<file path="src/rtl/pixel_stream_pkg.sv">
// Shared types for the pixel stream tagger slice.
// Holds the default pixel width, the tagged-beat layout {data, eol, tlast},
// the tagger FSM state encoding and a constant-evaluable clog2 helper.
package pixel_stream_pkg;

  localparam int DEF_DATA_WIDTH = 8;

  // Tagged beat as stored by the core's output FIFO, at the default width.
  typedef struct packed {
    logic [DEF_DATA_WIDTH-1:0] data;
    logic                      eol;
    logic                      tlast;
  } beat_t;

  typedef enum logic {
    IDLE   = 1'b0,
    ACTIVE = 1'b1
  } state_t;

  function automatic int clog2(input int value);
    int res;
    int v;
    res = 0;
    v   = value - 1;
    while (v > 0) begin
      res = res + 1;
      v   = v >> 1;
    end
    return res;
  endfunction

endpackage

</file>
<file path="src/rtl/stream_skid_buffer.sv">
// Generic 2-entry valid/ready register slice (main + skid), full throughput.
// Latency: 1 cycle up_dat -> dn_dat; up_rdy is a registered (~skid full) term.
// Backpressure: a stalled downstream parks one extra beat in skid, then up_rdy drops.
// Ports: clk, rst_n (sync, active-low); up_vld/up_rdy/up_dat upstream;
//        dn_vld/dn_rdy/dn_dat downstream; skid_full occupancy flag.
module stream_skid_buffer #(
  parameter int WIDTH = 10
) (
  input  logic             clk,
  input  logic             rst_n,
  input  logic             up_vld,
  output logic             up_rdy,
  input  logic [WIDTH-1:0] up_dat,
  output logic             dn_vld,
  input  logic             dn_rdy,
  output logic [WIDTH-1:0] dn_dat,
  output logic             skid_full
);

  logic             main_vld;
  logic             skid_vld;
  logic [WIDTH-1:0] main_dat;
  logic [WIDTH-1:0] skid_dat;
  logic             up_hs;
  logic             dn_hs;

  // Ready depends only on registered skid state; held low throughout reset.
  assign up_rdy    = rst_n & ~skid_vld;
  assign up_hs     = up_vld & up_rdy;
  assign dn_hs     = main_vld & dn_rdy;
  assign dn_vld    = main_vld;
  assign dn_dat    = main_dat;
  assign skid_full = skid_vld;

  always_ff @(posedge clk) begin
    if (!rst_n) begin
      main_vld <= 1'b0;
      skid_vld <= 1'b0;
      main_dat <= '0;
      skid_dat <= '0;
    end else if (dn_hs) begin
      // Skid holds the older beat, so it always wins the refill of main.
      // up_hs cannot coincide with a full skid since up_rdy is low then.
      if (skid_vld) begin
        main_dat <= skid_dat;
        skid_vld <= 1'b0;
      end else if (up_hs) begin
        main_dat <= up_dat;
      end else begin
        main_vld <= 1'b0;
      end
    end else if (up_hs) begin
      if (main_vld) begin
        skid_dat <= up_dat;
        skid_vld <= 1'b1;
      end else begin
        main_dat <= up_dat;
        main_vld <= 1'b1;
      end
    end
  end

endmodule

</file>
<file path="src/rtl/pixel_stream_tagger.sv">
// Pixel stream front end: counts col/row and tags each pixel with EOL and frame tlast.
// Latency: 1 cycle s_data -> m_data through a 2-entry skid buffer, 1 beat/clk sustained.
// Backpressure: m_ready low fills main then skid; s_ready drops only when skid is full.
// Ports: clk, rst_n (sync, active-low); s_valid/s_ready/s_data/s_tlast upstream;
//        m_valid/m_ready/m_data/m_EOL/m_tlast to core; frame_done pulse; busy;
//        err_early_tlast / err_late_tlast sticky framing errors.
// Build option: define FRAME_CHECK_EN to compare s_tlast with the counter framing;
// without it s_tlast is ignored and both error flags are tied low.
module pixel_stream_tagger
  import pixel_stream_pkg::*;
#(
  parameter int DATA_WIDTH = DEF_DATA_WIDTH,
  parameter int IMG_WIDTH  = 64,
  parameter int IMG_HEIGHT = 64,
  parameter int COL_W      = 6,
  parameter int ROW_W      = 6
) (
  input  logic                  clk,
  input  logic                  rst_n,
  input  logic                  s_valid,
  output logic                  s_ready,
  input  logic [DATA_WIDTH-1:0] s_data,
  input  logic                  s_tlast,
  output logic                  m_valid,
  input  logic                  m_ready,
  output logic [DATA_WIDTH-1:0] m_data,
  output logic                  m_EOL,
  output logic                  m_tlast,
  output logic                  frame_done,
  output logic                  busy,
  output logic                  err_early_tlast,
  output logic                  err_late_tlast
);

  // Same layout as the package beat_t, sized by this instance's DATA_WIDTH.
  typedef struct packed {
    logic [DATA_WIDTH-1:0] data;
    logic                  eol;
    logic                  tlast;
  } tag_beat_t;

  localparam logic [COL_W-1:0] COL_LAST = COL_W'(IMG_WIDTH - 1);
  localparam logic [ROW_W-1:0] ROW_LAST = ROW_W'(IMG_HEIGHT - 1);

  if (COL_W < clog2(IMG_WIDTH) || IMG_WIDTH < 2) begin : g_col_chk
    $error("pixel_stream_tagger: IMG_WIDTH must be >= 2 and fit in COL_W");
  end
  if (ROW_W < clog2(IMG_HEIGHT) || IMG_HEIGHT < 1) begin : g_row_chk
    $error("pixel_stream_tagger: IMG_HEIGHT must be >= 1 and fit in ROW_W");
  end

  state_t           state;
  state_t           state_nxt;
  logic [COL_W-1:0] col;
  logic [ROW_W-1:0] row;
  logic             i_hs;
  logic             o_hs;
  logic             at_eol;
  logic             at_last;
  logic             early;
  logic             beat_eol;
  logic             beat_tlast;
  logic             skid_full;
  tag_beat_t        in_beat;
  tag_beat_t        out_beat;

  assign i_hs    = s_valid & s_ready;
  assign o_hs    = m_valid & m_ready;
  assign at_eol  = (col == COL_LAST);
  assign at_last = at_eol & (row == ROW_LAST);

`ifdef FRAME_CHECK_EN
  logic err_early_q;
  logic err_late_q;

  // An upstream end-of-frame ahead of the counters truncates the frame here.
  assign early = s_tlast & ~at_last;

  always_ff @(posedge clk) begin
    if (!rst_n) begin
      err_early_q <= 1'b0;
      err_late_q  <= 1'b0;
    end else if (i_hs) begin
      if (early) begin
        err_early_q <= 1'b1;
      end
      if (at_last && !s_tlast) begin
        err_late_q <= 1'b1;
      end
    end
  end

  assign err_early_tlast = err_early_q;
  assign err_late_tlast  = err_late_q;
`else
  logic unused_s_tlast;

  assign unused_s_tlast  = s_tlast;
  assign early           = 1'b0;
  assign err_early_tlast = 1'b0;
  assign err_late_tlast  = 1'b0;
`endif

  assign beat_eol   = at_eol | early;
  assign beat_tlast = at_last | early;

  // Counters advance per accepted pixel; any tlast beat (counted or early) resyncs to 0/0.
  always_ff @(posedge clk) begin
    if (!rst_n) begin
      col <= '0;
      row <= '0;
    end else if (i_hs) begin
      if (beat_tlast) begin
        col <= '0;
        row <= '0;
      end else if (at_eol) begin
        col <= '0;
        row <= row + ROW_W'(1);
      end else begin
        col <= col + COL_W'(1);
      end
    end
  end

  always_ff @(posedge clk) begin
    if (!rst_n) begin
      state <= IDLE;
    end else begin
      state <= state_nxt;
    end
  end

  // A single-beat (early-truncated) frame never leaves IDLE.
  always_comb begin
    state_nxt = state;
    case (state)
      IDLE:    if (i_hs && !beat_tlast) state_nxt = ACTIVE;
      ACTIVE:  if (i_hs && beat_tlast)  state_nxt = IDLE;
      default: state_nxt = IDLE;
    endcase
  end

  assign in_beat.data  = s_data;
  assign in_beat.eol   = beat_eol;
  assign in_beat.tlast = beat_tlast;

  stream_skid_buffer #(
    .WIDTH($bits(tag_beat_t))
  ) u_skid (
    .clk       (clk),
    .rst_n     (rst_n),
    .up_vld    (s_valid),
    .up_rdy    (s_ready),
    .up_dat    (in_beat),
    .dn_vld    (m_valid),
    .dn_rdy    (m_ready),
    .dn_dat    (out_beat),
    .skid_full (skid_full)
  );

  assign m_data  = out_beat.data;
  assign m_EOL   = out_beat.eol;
  assign m_tlast = out_beat.tlast;

  always_ff @(posedge clk) begin
    if (!rst_n) begin
      frame_done <= 1'b0;
    end else begin
      frame_done <= o_hs & out_beat.tlast;
    end
  end

  assign busy = (state == ACTIVE) | m_valid | skid_full;

endmodule

</file>
<file path="config.mk">
export PLATFORM = asap7
export DESIGN_NAME = pixel_stream_tagger
export DESIGN_NICKNAME = d
export VERILOG_FILES = /design/src/rtl/pixel_stream_pkg.sv /design/src/rtl/stream_skid_buffer.sv /design/src/rtl/pixel_stream_tagger.sv
export SDC_FILE = /design/constraint.sdc
export NUM_CORES = 1
export LEC_CHECK = 0
export ABC_AREA = 0
export BUFFER_PORTS_ARGS = -buffer_cell BUFx2_ASAP7_75t_R
export CAP_MARGIN = 40
export CORE_ASPECT_RATIO = 0.5
export CORE_MARGIN = 1
export CORE_UTILIZATION = 40
export CORNER = BC
export DETAILED_ROUTE_END_ITERATION = 16
export HOLD_SLACK_MARGIN = 8.0
export PLACE_DENSITY = 0.68
export SLEW_MARGIN = 20
export SYNTH_ARGS = -nofsm -noshare
export SYNTH_HDL_FRONTEND = slang
export SYNTH_SLANG_ARGS = --single-unit
</file>
<file path="constraint.sdc">
# times in ps, capacitances in fF
create_clock -name clk -period 580 [get_ports clk]
set_clock_uncertainty 20 [all_clocks]
set_input_delay 29 -clock clk [delete_from_list [all_inputs] [get_ports clk]]
set_output_delay 29 -clock clk [all_outputs]
set_load 0.5 [all_outputs]
</file>
# Word-level counts from Yosys, hierarchy flattened

Index checks and enable logic that the tools add are counted.

Add/sub/neg operators: 2
Equal/unequal tests: 5
Mux-type cells: 16
Bitwise operators: 11
Reduce and logical (&&, ||, !) cells: 12

Operator list:

| kind                                                          | number |
|---|---|
| 10-bit two-way mux                                            | 5 |
| 6-bit two-way mux                                             | 4 |
| 6-bit by 1-bit adder with 6-bit output, second input constant | 2 |
| 6-bit == test, second input constant                          | 2 |
| 3-bit AND reduction                                           | 3 |
| 1-bit two-way mux                                             | 6 |
| 2-bit != test, second input constant                          | 3 |
| 2-bit nonzero test                                            | 3 |
| 1-bit bitwise AND                                             | 5 |
| 1-bit inverter                                                | 4 |
| 2-bit AND reduction                                           | 2 |
| 1-bit logical AND                                             | 2 |
| 1-bit OR                                                      | 2 |
| 1-bit one-hot mux with 2 select lines                         | 1 |
| 2-bit OR reduction                                            | 1 |
| 1-bit zero test                                               | 1 |

Register bits: 36
Bits of input ports: 13
Output and inout bits: 16
Word-level logic and storage cells: 54

# Logic depth before layout (Yosys ltp)

Gate-level depths: netlist of the first run.

Depth in word-level cells: 6
Mapped depth: 6
Mapped depth without buffers: 4

# Hierarchy

A second synthesis of the first run with hierarchy kept.

Cells, all modules: 180
Area, all modules: 24.086 um^2

Modules (own cells, without submodules):

| module              | instances | cells an instance | area each (um^2) | sequential area each (um^2) |
|---|---|---|---|---|
| stream_skid_buffer  | 1         | 110               | 14.653           | 6.415 |
| pixel_stream_tagger | 1         | 70                | 9.433            | 4.082 |

# Least setup slack after synthesis of the first run

Ideal clock, no wire load.

Path kind: register -> register
Start: reg col[0]
End: reg row[2]
Setup time: 14.9 ps
Data arrival time: 164.6 ps
Required time: 545.1 ps
Setup slack: 380.5 ps
Stages on the path, launching flop included: 6
Buffers on the path: 1
Clock period less this slack: 199.5 ps
Cell sequence: DFFHQNx1 -> OR4x1 -> BUFx3 -> OR5x1 -> XOR2x2 -> AND2x4

Cells in the longest elaborated chain, start to end: 4
Elaborated cells on any way between the ends: 5
Classes of those cells: eq/ne: 1; mux: 1; bitwise: 1; reduce/logical: 2

RTL lines:

| what                                 | line                       | text |
|---|---|---|
| from (decl)                          | pixel_stream_tagger.sv:54  | `logic [COL_W-1:0] col;` |
| from (signal assigned)               | pixel_stream_tagger.sv:120 | `col <= col + COL_W'(1);` |
| 6-bit == test (*)                    | pixel_stream_tagger.sv:69  | `assign at_eol = (col == COL_LAST);` |
| 1-bit bitwise AND                    | pixel_stream_tagger.sv:70  | `assign at_last = at_eol & (row == ROW_LAST);` |
| 2-bit nonzero test (no source line)  | --                         |  |
| 2-bit AND reduction (no source line) | --                         |  |
| to (signal assigned)                 | pixel_stream_tagger.sv:118 | `row <= row + ROW_W'(1);` |
| to (decl)                            | pixel_stream_tagger.sv:55  | `logic [ROW_W-1:0] row;` |

Every way passes the cells marked *; elsewhere a longest branch is shown, timed or not.
A chain may end at the register's enable or synchronous reset.

# Worst setup path in the final report of the first run

Start: reg u_skid.skid_vld (netlist: u_skid.skid_full)
End: reg u_skid.main_dat[1] (netlist: u_skid.dn_dat[1])

Cells in the longest elaborated chain, start to end: 5
Elaborated cells on any way between the ends: 8
Classes of those cells: mux: 2; bitwise: 3; reduce/logical: 3

RTL lines:

| what                                 | line                     | text |
|---|---|---|
| from (decl)                          | stream_skid_buffer.sv:21 | `logic skid_vld;` |
| from (signal assigned)               | stream_skid_buffer.sv:38 | `skid_vld <= 1'b0;` |
| from (signal assigned)               | stream_skid_buffer.sv:46 | `skid_vld <= 1'b0;` |
| from (signal assigned)               | stream_skid_buffer.sv:55 | `skid_vld <= 1'b1;` |
| 1-bit inverter                       | stream_skid_buffer.sv:28 | `assign up_rdy = rst_n & ~skid_vld;` |
| 1-bit bitwise AND                    | stream_skid_buffer.sv:28 |  |
| 1-bit bitwise AND                    | stream_skid_buffer.sv:29 | `assign up_hs = up_vld & up_rdy;` |
| 2-bit nonzero test (no source line)  | --                       |  |
| 3-bit AND reduction (no source line) | --                       |  |
| to (signal assigned)                 | stream_skid_buffer.sv:45 | `main_dat <= skid_dat;` |
| to (signal assigned)                 | stream_skid_buffer.sv:48 | `main_dat <= up_dat;` |
| to (signal assigned)                 | stream_skid_buffer.sv:57 | `main_dat <= up_dat;` |
| to (decl)                            | stream_skid_buffer.sv:22 | `logic [WIDTH-1:0] main_dat;` |

Several ways; a longest one is shown, not always the timed one.

==> results.toml, run 1 <==
[outcome]
outcome = "complete, no violations"

[clock_tree]
clockBufferDepth = 2
path_clk_slew_ps = 16
clock_sinks = 36
cts_buffers = 5
tritoncts = "built"
cts_resized = 0
cts-root-buf = "BUFx4"
htreeDepth = 2
clock_latency_ps = 41

[detailed_routing]
wl_per_cell_um = 1.75
routed_wl_um = 482
dr.pass1.iters = 4
via_per_inst = 6.99
num_vias = 1929
drt_iter0_drc = 82
antenna_left = 0
drc = 0

[floorplan]
dieHeight_um = 7.91
io_pins = 29
rows = 21
start_util_pct = 41.9
dieWidth_um = 13.8
core_um2 = 66.7
die_area_um2 = 109

[finish]
fin_nets = 247
area_growth_pct = 9.96
multi_input_area_um2 = 14.5
drive_gt1_share_pct = 39.7
regArea_um2 = 10.5
fill_cells = 355
antenna_cells = 0
instances_no_fill = 276

[synth]
async_flop_share_pct = 0
ys_seq_area_share_pct = 37.6
synthDistinctLibCells = 31
yosysWarnings = 1
synth_top_area_share_pct = 37.6
syn_inst = 213
synth.top_cells.by_area = "DFFHQNx1 38%, AO31x2 6.7%, OR4x1 5.1%, OA211x2 5.0%, AND2x2 4.7%"
syn_avg_cell_area_um2 = 0.131
synth-main-ff-cell = "DFFHQNx1"
synth_area_um2 = 28.0
synth_area_leader_cell = "DFFHQNx1"
synth_seq_cells = 36

[setup_path]
cp-end-kind = "flip-flop"
critPathRequiredTime_ps = 593
start_kind = "flip-flop"
critPathArrivalTime_ps = 300
setup.worst_path.class = "reg2reg"
crit_fanout = 19

[power]
power_density_mw_per_mm2 = 6310
leakage_nw = 18.3
ir_drop_mv = 1.68

[timing]
rsz0062_at_grt = "no"
tns_ps = 0
fin_crit_ps = 287
max-slew-margin-rel_pct = 63.4
worstMarginPinSlew_ps = 117
slew_viol_final = 0
finalCritPeriodShare_pct = 49.5
finalSetupViolCount = 0
finalHoldViolations = 0
max_freq_mhz = 3480

[place]
post-place-cells = 259
place_congestion = 0.500
io_buffers = 25
hpwl_um = 303

[hold_path]
hp-class = "in2reg"

[grt]
grt_start_max_net_pins = 49
grt_pass1_wl_um = 821
grt_usage_pct = 5.83
gr-total-overflow = 0
first_global_vias = 1862

[flow_run]
maxCapViolCount = 0
==> what timing repair did <==
| action | CTS | global route |
|---|---|---|
| setup buffers | 0 | 0 |
| hold buffers | 10 | 0 |
| endpoints found under the hold margin | 19 | 0 |
==> synth_stat cells (2+ instances only) <==
library cell  count
AND3x1           11
OA21x2            4
NAND2x1           8
OR5x1             2
AND5x1            8
XOR2x2            4
DFFHQNx1         36
AND2x4            2
NAND3x1           2
BUFx6f            2
NOR2x1            5
BUFx2            15
OR3x1            13
BUFx3             4
OR4x1            14
OA211x2          12
AO31x2            8
INVx1            22
AO32x1            2
OAI21x1           4
AND2x2           15
OR2x2             3
AO21x1            9
==> report_power, final <==
| group | internal, mW | switching [mW] | total (mW) | leakage (nW) |
|---|---|---|---|---|
| combinational | 0.0132 | 0.0143 | 0.0275 | 11.7 |
| clock | 0.0345 | 0.0307 | 0.0652 | 0.652 |
| sequential | 0.0978 | 0.00357 | 0.101 | 5.90 |
| total | 0.145 | 0.0485 | 0.194 | 18.3 |
==> layout by cell type, fill, tap and decap left out, drive strengths merged, types with 2 or more instances in the layout <==
master,count
NAND2,9
AND3,11
TIELO,2
AO31,8
AND2,17
INV,23
OA211,12
AO21,9
XOR2,4
BUF,42
OA21,4
AND5,8
AO32,2
OR5,2
NAND3,2
NOR2,5
OAI21,4
OR3,13
OR4,14
OR2,3
DFFHQN,36
==> cells by family after synthesis <==
| group | after synthesis | synth area share [%] |
|---|---|---|
| flip-flops | 36 | 37.6 |
| buffers and inverters | 45 | 10.3 |
| XOR/XNOR | 5 | 2.87 |
| other | 1 | 0.156 |
| AO/OA/AOI/OAI | 40 | 19.0 |
| AND/OR/NAND/NOR | 86 | 30.2 |
==> final cells by class <==
class / count / area share (%)
multi-input combinational: 131 / 47.3
sequential: 36 / 34.2
timing repair buffer: 35 / 8.30
tap: 42 / 3.98
inverter: 23 / 3.32
clock buffer: 7 / 2.66
tie: 2 / 0.285
==> worst max-delay path: stages (launching register included) <==
cell and delay [ps]:
DFFHQNx1 82, INVx1 61, AO32x1 57, NAND2x2 29
OA211x2 26
==> worst paths after layout <==
kind              slack (ps)               end             start  depth (start not counted)
setup / recovery         293  u_skid.dn_dat[1]  u_skid.skid_full                          4
hold / removal            14        frame_done           m_ready                          3
setup reg to reg         293  u_skid.dn_dat[1]  u_skid.skid_full                          4
hold reg to reg           26            col[5]            col[5]                          2
==> sequential cells by signal, summed over array words and instances (netlist names) <==
| name | flops |
|---|---|
| u_skid.skid_full | 1 |
| u_skid.skid_dat | 10 |
| frame_done | 1 |
| col | 6 |
| u_skid.dn_dat | 10 |
| row | 6 |
| state | 1 |
| u_skid.dn_vld | 1 |
==> per-layer routing <==
layer	vias up	wire length (um)	GRT usage, %
M1	783	-	-
M2	1036	195	12.2
M3	86	233	12.0
M4	24	28	1.62
M5	0	24	2.75
M6	0	0	0
M7	-	0	0
==> metrics by stage <==
step	util [%]	setup WS [ps]	power [mW]	hold slack, ps	cell area, um2
3_3_place_gp	43.7	292	0.131	24.9	29.2
4_1_cts	46.0	296	0.195	13.5	30.7
5_1_grt	46.0	285	0.199	14.3	30.7
6_report	46.0	293	0.194	14.2	30.7
3_5_place_dp	43.7	292	0.131	25.3	29.2
2_1_floorplan	-	380	0.127	23.8	28.0
Note: power is estimated with default switching activity, not from simulation.
==> run 2: changes to the inputs <==
--- a/config.mk
+++ b/config.mk
@@ -5,7 +5,7 @@
 export SDC_FILE = /design/constraint.sdc
 export NUM_CORES = 1
 export LEC_CHECK = 0
-export ABC_AREA = 0
+export ABC_AREA = 1
 export BUFFER_PORTS_ARGS = -buffer_cell BUFx2_ASAP7_75t_R
 export CAP_MARGIN = 40
 export CORE_ASPECT_RATIO = 0.5
@@ -14,7 +14,7 @@
 export CORNER = BC
 export DETAILED_ROUTE_END_ITERATION = 16
 export HOLD_SLACK_MARGIN = 8.0
-export PLACE_DENSITY = 0.68
+export PLACE_DENSITY = 0.7
 export SLEW_MARGIN = 20
 export SYNTH_ARGS = -nofsm -noshare
 export SYNTH_HDL_FRONTEND = slang
==> constraint.sdc (replaced) <==
# times in ps, capacitances in fF
create_clock -name clk -period 235 [get_ports clk]
set_clock_uncertainty 20 [all_clocks]
set_input_delay 11.75 -clock clk [delete_from_list [all_inputs] [get_ports clk]]
set_output_delay 11.75 -clock clk [all_outputs]
set_load 0.5 [all_outputs]
==> run 2 against run 1 <==
Critical path depth grew 2. Global-route usage decreased by 0.23 points. Core utilization grew 5.6 points. Fmax up 39%. Combinational power increased to 2.9 times the previous value. Die area is 3.8% lower. Via count is 4.8% lower. Highest routed layer unchanged. Final cell count up 18%. First-iteration DRC count decreased by 62%. Synthesized cell count down 3.8%. Wire length down 9.5%.
==> results.toml, run 2 <==
[outcome]
outcome = "complete, no violations"

[synth]
synth_area_um2 = 26.6
synth-compound-area-share_pct = 28.5
synth-main-ff-cell = "DFFHQNx1"
synthXorXnorAreaFrac_pct = 1.81
ys_seq_area_share_pct = 39.4
synth_most_common_cell = "DFFHQNx1"
synth_seq_cells = 36
synth_area_leader_cell = "DFFHQNx1"
synth_top_area_share_pct = 39.4
synth_comb_area_leader = "compound AO/OA/AOI/OAI gates"
synth_common_cells = "36 x DFFHQNx1, 30 x AOI21x1, 26 x NAND2x1"
yosys.area_share.simple_pct = 21.9
syn_inst = 205
synth.top_cells.by_area = "DFFHQNx1 39%, AOI21x1 13%, NAND2x1 8.5%, OA21x2 6.9%, OAI21x1 6.1%"
synthAdderAreaFrac_pct = 0
async_flop_share_pct = 0
syn_avg_cell_area_um2 = 0.130
synthDistinctLibCells = 21
yosysWarnings = 1

[power]
cellInternalPower_mw = 0.356
p_seq_share_pct = 52.1
comb_power_share_pct = 16.8
power_switching_mw = 0.120
p_clk_share_pct = 31.1
swShare_pct = 25.3
ir_drop_mv = 4.24
leakage_nw = 19.6
power_density_mw_per_mm2 = 14100
design_power_total_mw = 0.476

[hold_path]
hp-class = "in2reg"
min_from = "rst_n"
hold-path-endpoint = "u_skid.dn_dat[1]"
whs_path_depth = 6

[detailed_routing]
antenna_left = 0
routed_wl_um = 436
via_per_inst = 5.63
drc = 0
num_vias = 1837
wl_per_cell_um = 1.34
drt_iter0_drc = 31
dr.pass1.iters = 2

[clock_tree]
clock_sinks = 36
clockBufferDepth = 2
cts-root-buf = "BUFx4"
cts_buffers = 5
path_clk_slew_ps = 16
htreeDepth = 2
tritoncts = "built"
cts_resized = 0
clock_latency_ps = 41
cts_setup_buffers = 0

[floorplan]
dieHeight_um = 7.77
dieWidth_um = 13.5
io_pins = 29
rows = 21
start_util_pct = 40.8
core_um2 = 65.2
die_area_um2 = 105

[grt]
gr-total-overflow = 0
grt_usage_pct = 5.60
grt_pass1_wl_um = 761
first_global_vias = 1871
grt_start_max_net_pins = 21

[setup_path]
critPathArrivalTime_ps = 220
crit_family = "flip-flops"
r2r_setup_slack_ps = 29
critPathRequiredTime_ps = 249
crit_slowest_cell = "DFFHQNx1"
cp_slowest_stage_delay_ps = 56
path_cells = "NAND3x2, INVx1, NAND2x1, BUFx3, OA21x2, BUFx2"
timing.rr.start = "u_skid.skid_full"
r2r_cells = 6
cp-end-kind = "flip-flop"
setup.worst_path.class = "reg2reg"
start_kind = "flip-flop"
regToRegEndpoint = "u_skid.skid_dat[4]"
cp_num_buf_inv = 3
crit_fanout = 20

[finish]
final_cell_mix = "77 x BUFx2, 36 x DFFHQNx1, 30 x AOI21x1, 26 x NAND2x1, 24 x INVx1"
fin_util_pct = 51.6
drive_gt1_share_pct = 42.6
antenna_cells = 0
fin_nets = 296
mostFrequentLayoutCell = "BUFx2"
area_growth_pct = 26.4

[timing]
finalCritPeriodShare_pct = 87.7
slew_viol_final = 0
finalHoldViolations = 0
tns_ps = 0
fin_crit_ps = 206
max-slew-margin-rel_pct = 80.8
max_freq_mhz = 4850
finalSetupViolCount = 0
rsz0062_at_grt = "no"
worstMarginPinSlew_ps = 61.4

[flow_run]
maxCapViolCount = 0

[place]
hpwl_um = 290
io_buffers = 25
place_congestion = 0.506
## run 2: changes by cell type after synthesis, moves of 10 or more
cell | previous run | this run
AND2x2 | 15 | 5
AOI21x1 | 0 | 30
BUFx2 | 15 | 5
NAND2x1 | 8 | 26
NOR2x1 | 5 | 16
OA211x2 | 12 | 0
OA21x2 | 4 | 18
OAI21x1 | 4 | 14
OR3x1 | 13 | 0
OR4x1 | 14 | 0
## run 2: layout make-up
class                   instances  area [um2]
flip-flops and latches         36        10.5
repair buffers                 82        6.14
inverters                      24        1.05
tie cells                       2      0.0875
fillers                       332        31.6
multi-input cells             132        13.9
well taps                      42        1.22
clock buffers                   8       0.773
## run 2: worst min-delay path: stages
cell	delay (ps)
BUFx2	10
BUFx2	12
BUFx2	19
BUFx3	21
OAI21x1	6
AOI21x1	5
## run 2: timing repair
action / 4_1_cts / 5_1_grt
hold buffers: 50 / 0
endpoints found under the hold margin: 28 / 0
endpoints found under the setup margin: 0 / 0
## run 2: how the worst max path moves through the flow
stage,cells after the start,from,end,slack [ps]
3_5_place_dp,5,u_skid.skid_full,u_skid.skid_dat[5],40
4_1_cts,6,u_skid.skid_full,u_skid.skid_dat[4],31
6_report,6,u_skid.skid_full,u_skid.skid_dat[4],29
5_1_grt,6,u_skid.skid_full,u_skid.skid_dat[4],21
2_1_floorplan,6,u_skid.skid_full,u_skid.dn_dat[8],42
3_3_place_gp,5,u_skid.skid_full,u_skid.skid_dat[2],40
## run 2: kinds of logic after synthesis
| kind of cell | after synthesis |
|---|---|
| AOI/OAI and AO/OA | 68 |
| xor gates and xnor gates | 3 |
| buffers and inverters | 36 |
| DFF | 36 |
| other | 1 |
| and+or+nand+nor | 61 |
## run 2: power groups by stage
stage	sequential, mW	clock (mW)	combinational [mW]
after global routing	0.248	0.156	0.0841
final	0.248	0.148	0.0799
after floorplan	0.254	0	0.0488
after global placement	0.256	0	0.0615
after detailed placement	0.256	0	0.0619
after CTS	0.248	0.150	0.0799
## run 2: per-layer routing
metal  wire, um  track usage (%)  vias up
M4           31             1.84       24
M3          218             11.8       63
M7            0                0        -
M6            0                0        0
M5           18             2.32        0
M1            -                -      809
M2          167             11.4      941
## run 2: through the flow
stage	cell area, um2	instances	worst slack [ps]	hold WS, ps
after floorplan	26.7	206	41.6	-2.68
after global placement	29.2	268	40.4	10.6
after detailed placement	29.2	268	40.4	10.8
after CTS	33.7	326	31.4	13.1
after global routing	33.7	326	21.0	13.4
final	33.7	326	28.8	13.7
==> run 3: changes to the inputs <==
--- a/config.mk
+++ b/config.mk
@@ -14,7 +14,7 @@
 export CORNER = BC
 export DETAILED_ROUTE_END_ITERATION = 16
 export HOLD_SLACK_MARGIN = 8.0
-export PLACE_DENSITY = 0.7
+export PLACE_DENSITY = 0.67
 export SLEW_MARGIN = 20
 export SYNTH_ARGS = -nofsm -noshare
 export SYNTH_HDL_FRONTEND = slang
==> run 3 against run 2 <==
Wire length decreased by 1.8%. Fmax decreased by 7.7%. Register-to-register slack got worse by 17 ps. Clock power increased by 50%. Power increased by 15%. Clock-buffer cell count decreased by 1. Hold slack got worse by 0.58 ps. Design area increased by 1.8%. Core utilization increased by 0.94 points. Final cell count increased by 0.61%. Highest routed layer unchanged. Die area unchanged.
==> results.toml, run 3 (synthesis results as in run 2) <==
[outcome]
outcome = "complete, no violations"

[clock_tree]
path_clk_slew_ps = 17
clock_sinks = 36
tritoncts = "built"
cts_resized = 0
cts-root-buf = "BUFx4"
cts_buffers = 5
clockBufferDepth = 2
clock_latency_ps = 41
cts_setup_buffers = 0
htreeDepth = 2

[setup_path]
crit_slowest_cell = "DFFHQNx1"
path_cells = "NAND3x2, INVx1, NAND2x1, BUFx3, OA21x2, BUFx2"
setup.worst_path.class = "reg2reg"
cp-end-kind = "flip-flop"
critPathRequiredTime_ps = 249
crit_fanout = 20
cp_slowest_stage_delay_ps = 56
critPathArrivalTime_ps = 238
start_kind = "flip-flop"

[detailed_routing]
wl_per_cell_um = 1.30
num_vias = 1900
routed_wl_um = 428
drt_iter0_drc = 34
drc = 0
antenna_left = 0
dr.pass1.iters = 2
via_per_inst = 5.79

[timing]
max-slew-margin-rel_pct = 80.1
finalHoldViolations = 0
hold_slack_ps = 13.1
slew_viol_final = 0
fin_crit_ps = 223
tns_ps = 0
finalCritPeriodShare_pct = 95.0
worstMarginPinSlew_ps = 63.5
finalSetupViolCount = 0
max_freq_mhz = 4480
rsz0062_at_grt = "no"

[floorplan]
core_um2 = 65.2
dieHeight_um = 7.77
rows = 21
start_util_pct = 40.8
dieWidth_um = 13.5
die_area_um2 = 105
io_pins = 29

[grt]
grt_pass1_wl_um = 755
grt_usage_pct = 5.47
grt_start_max_net_pins = 21
gr-total-overflow = 0
first_global_vias = 1922

[power]
leakage_nw = 20.3
power_density_mw_per_mm2 = 16000
ir_drop_mv = 4.94

[finish]
antenna_cells = 0
area_growth_pct = 28.7
mostFrequentLayoutCell = "BUFx2"
drive_gt1_share_pct = 43.0
final_cell_mix = "78 x BUFx2, 36 x DFFHQNx1, 30 x AOI21x1, 26 x NAND2x1, 24 x INVx1"
fin_nets = 298

[flow_run]
maxCapViolCount = 0

[place]
io_buffers = 25
hpwl_um = 290
place_congestion = 0.499

[hold_path]
hp-class = "in2reg"
## run 3: worst paths after layout
check / from / to / slack [ps] / depth (start not counted)
setup reg to reg: u_skid.skid_full / u_skid.skid_dat[5] / 12 / 6
setup / recovery: u_skid.skid_full / u_skid.skid_dat[5] / 12 / 6
hold / removal: s_data[5] / u_skid.skid_dat[7] / 13 / 6
hold reg to reg: u_skid.skid_dat[1] / u_skid.skid_dat[1] / 18 / 1
## run 3: what timing repair did
action,in CTS,in global routing
setup endpoints to repair,0,0
hold buffers,53,0
endpoints found under the hold margin,29,0
## run 3: cell type report
| type | count | area, um2 |
|---|---|---|
| inverter | 24 | 1.05 |
| sequential | 36 | 10.5 |
| clock buffer | 7 | 1.18 |
| fill | 356 | 31.0 |
| multi-input combinational | 132 | 13.9 |
| tap | 42 | 1.22 |
| clock inverter | 1 | 0.0729 |
| timing repair buffer | 84 | 6.27 |
| tie | 2 | 0.0875 |
## run 3: worst max-delay path, delay by kind of cell (launching register included)
family	cells	cell delay (ps)
buf+inv	3	70
simple gates	2	41
compound gates	1	23
flops	1	56
## run 3: metrics by stage
step / setup slack, ps / area [um2] / util (%) / std cells / power [mW]
detailed placement: 22.4 / 29.1 / 44.7 / 267 / 0.317
global route: 3.59 / 34.3 / 52.5 / 328 / 0.563
global placement: 23.4 / 29.1 / 44.7 / 267 / 0.316
CTS: 14.1 / 34.3 / 52.5 / 328 / 0.552
finish: 11.7 / 34.3 / 52.5 / 328 / 0.549
floorplan: 41.6 / 26.7 / - / 206 / 0.303
## run 3: power breakdown
part	switching, mW	internal [mW]
Clock	0.0834	0.138
Combinational	0.0386	0.0417
Sequential	0.00590	0.242
## run 3: per-layer routing
metal / wire length [um] / global-route usage (%) / share of wire [%]
M7: 0 / 0 / 0
M6: 0 / 0 / 0
M5: 23 / 2.36 / 5.4
M4: 26 / 1.80 / 6.1
M3: 215 / 12.2 / 50
M2: 162 / 10.3 / 38
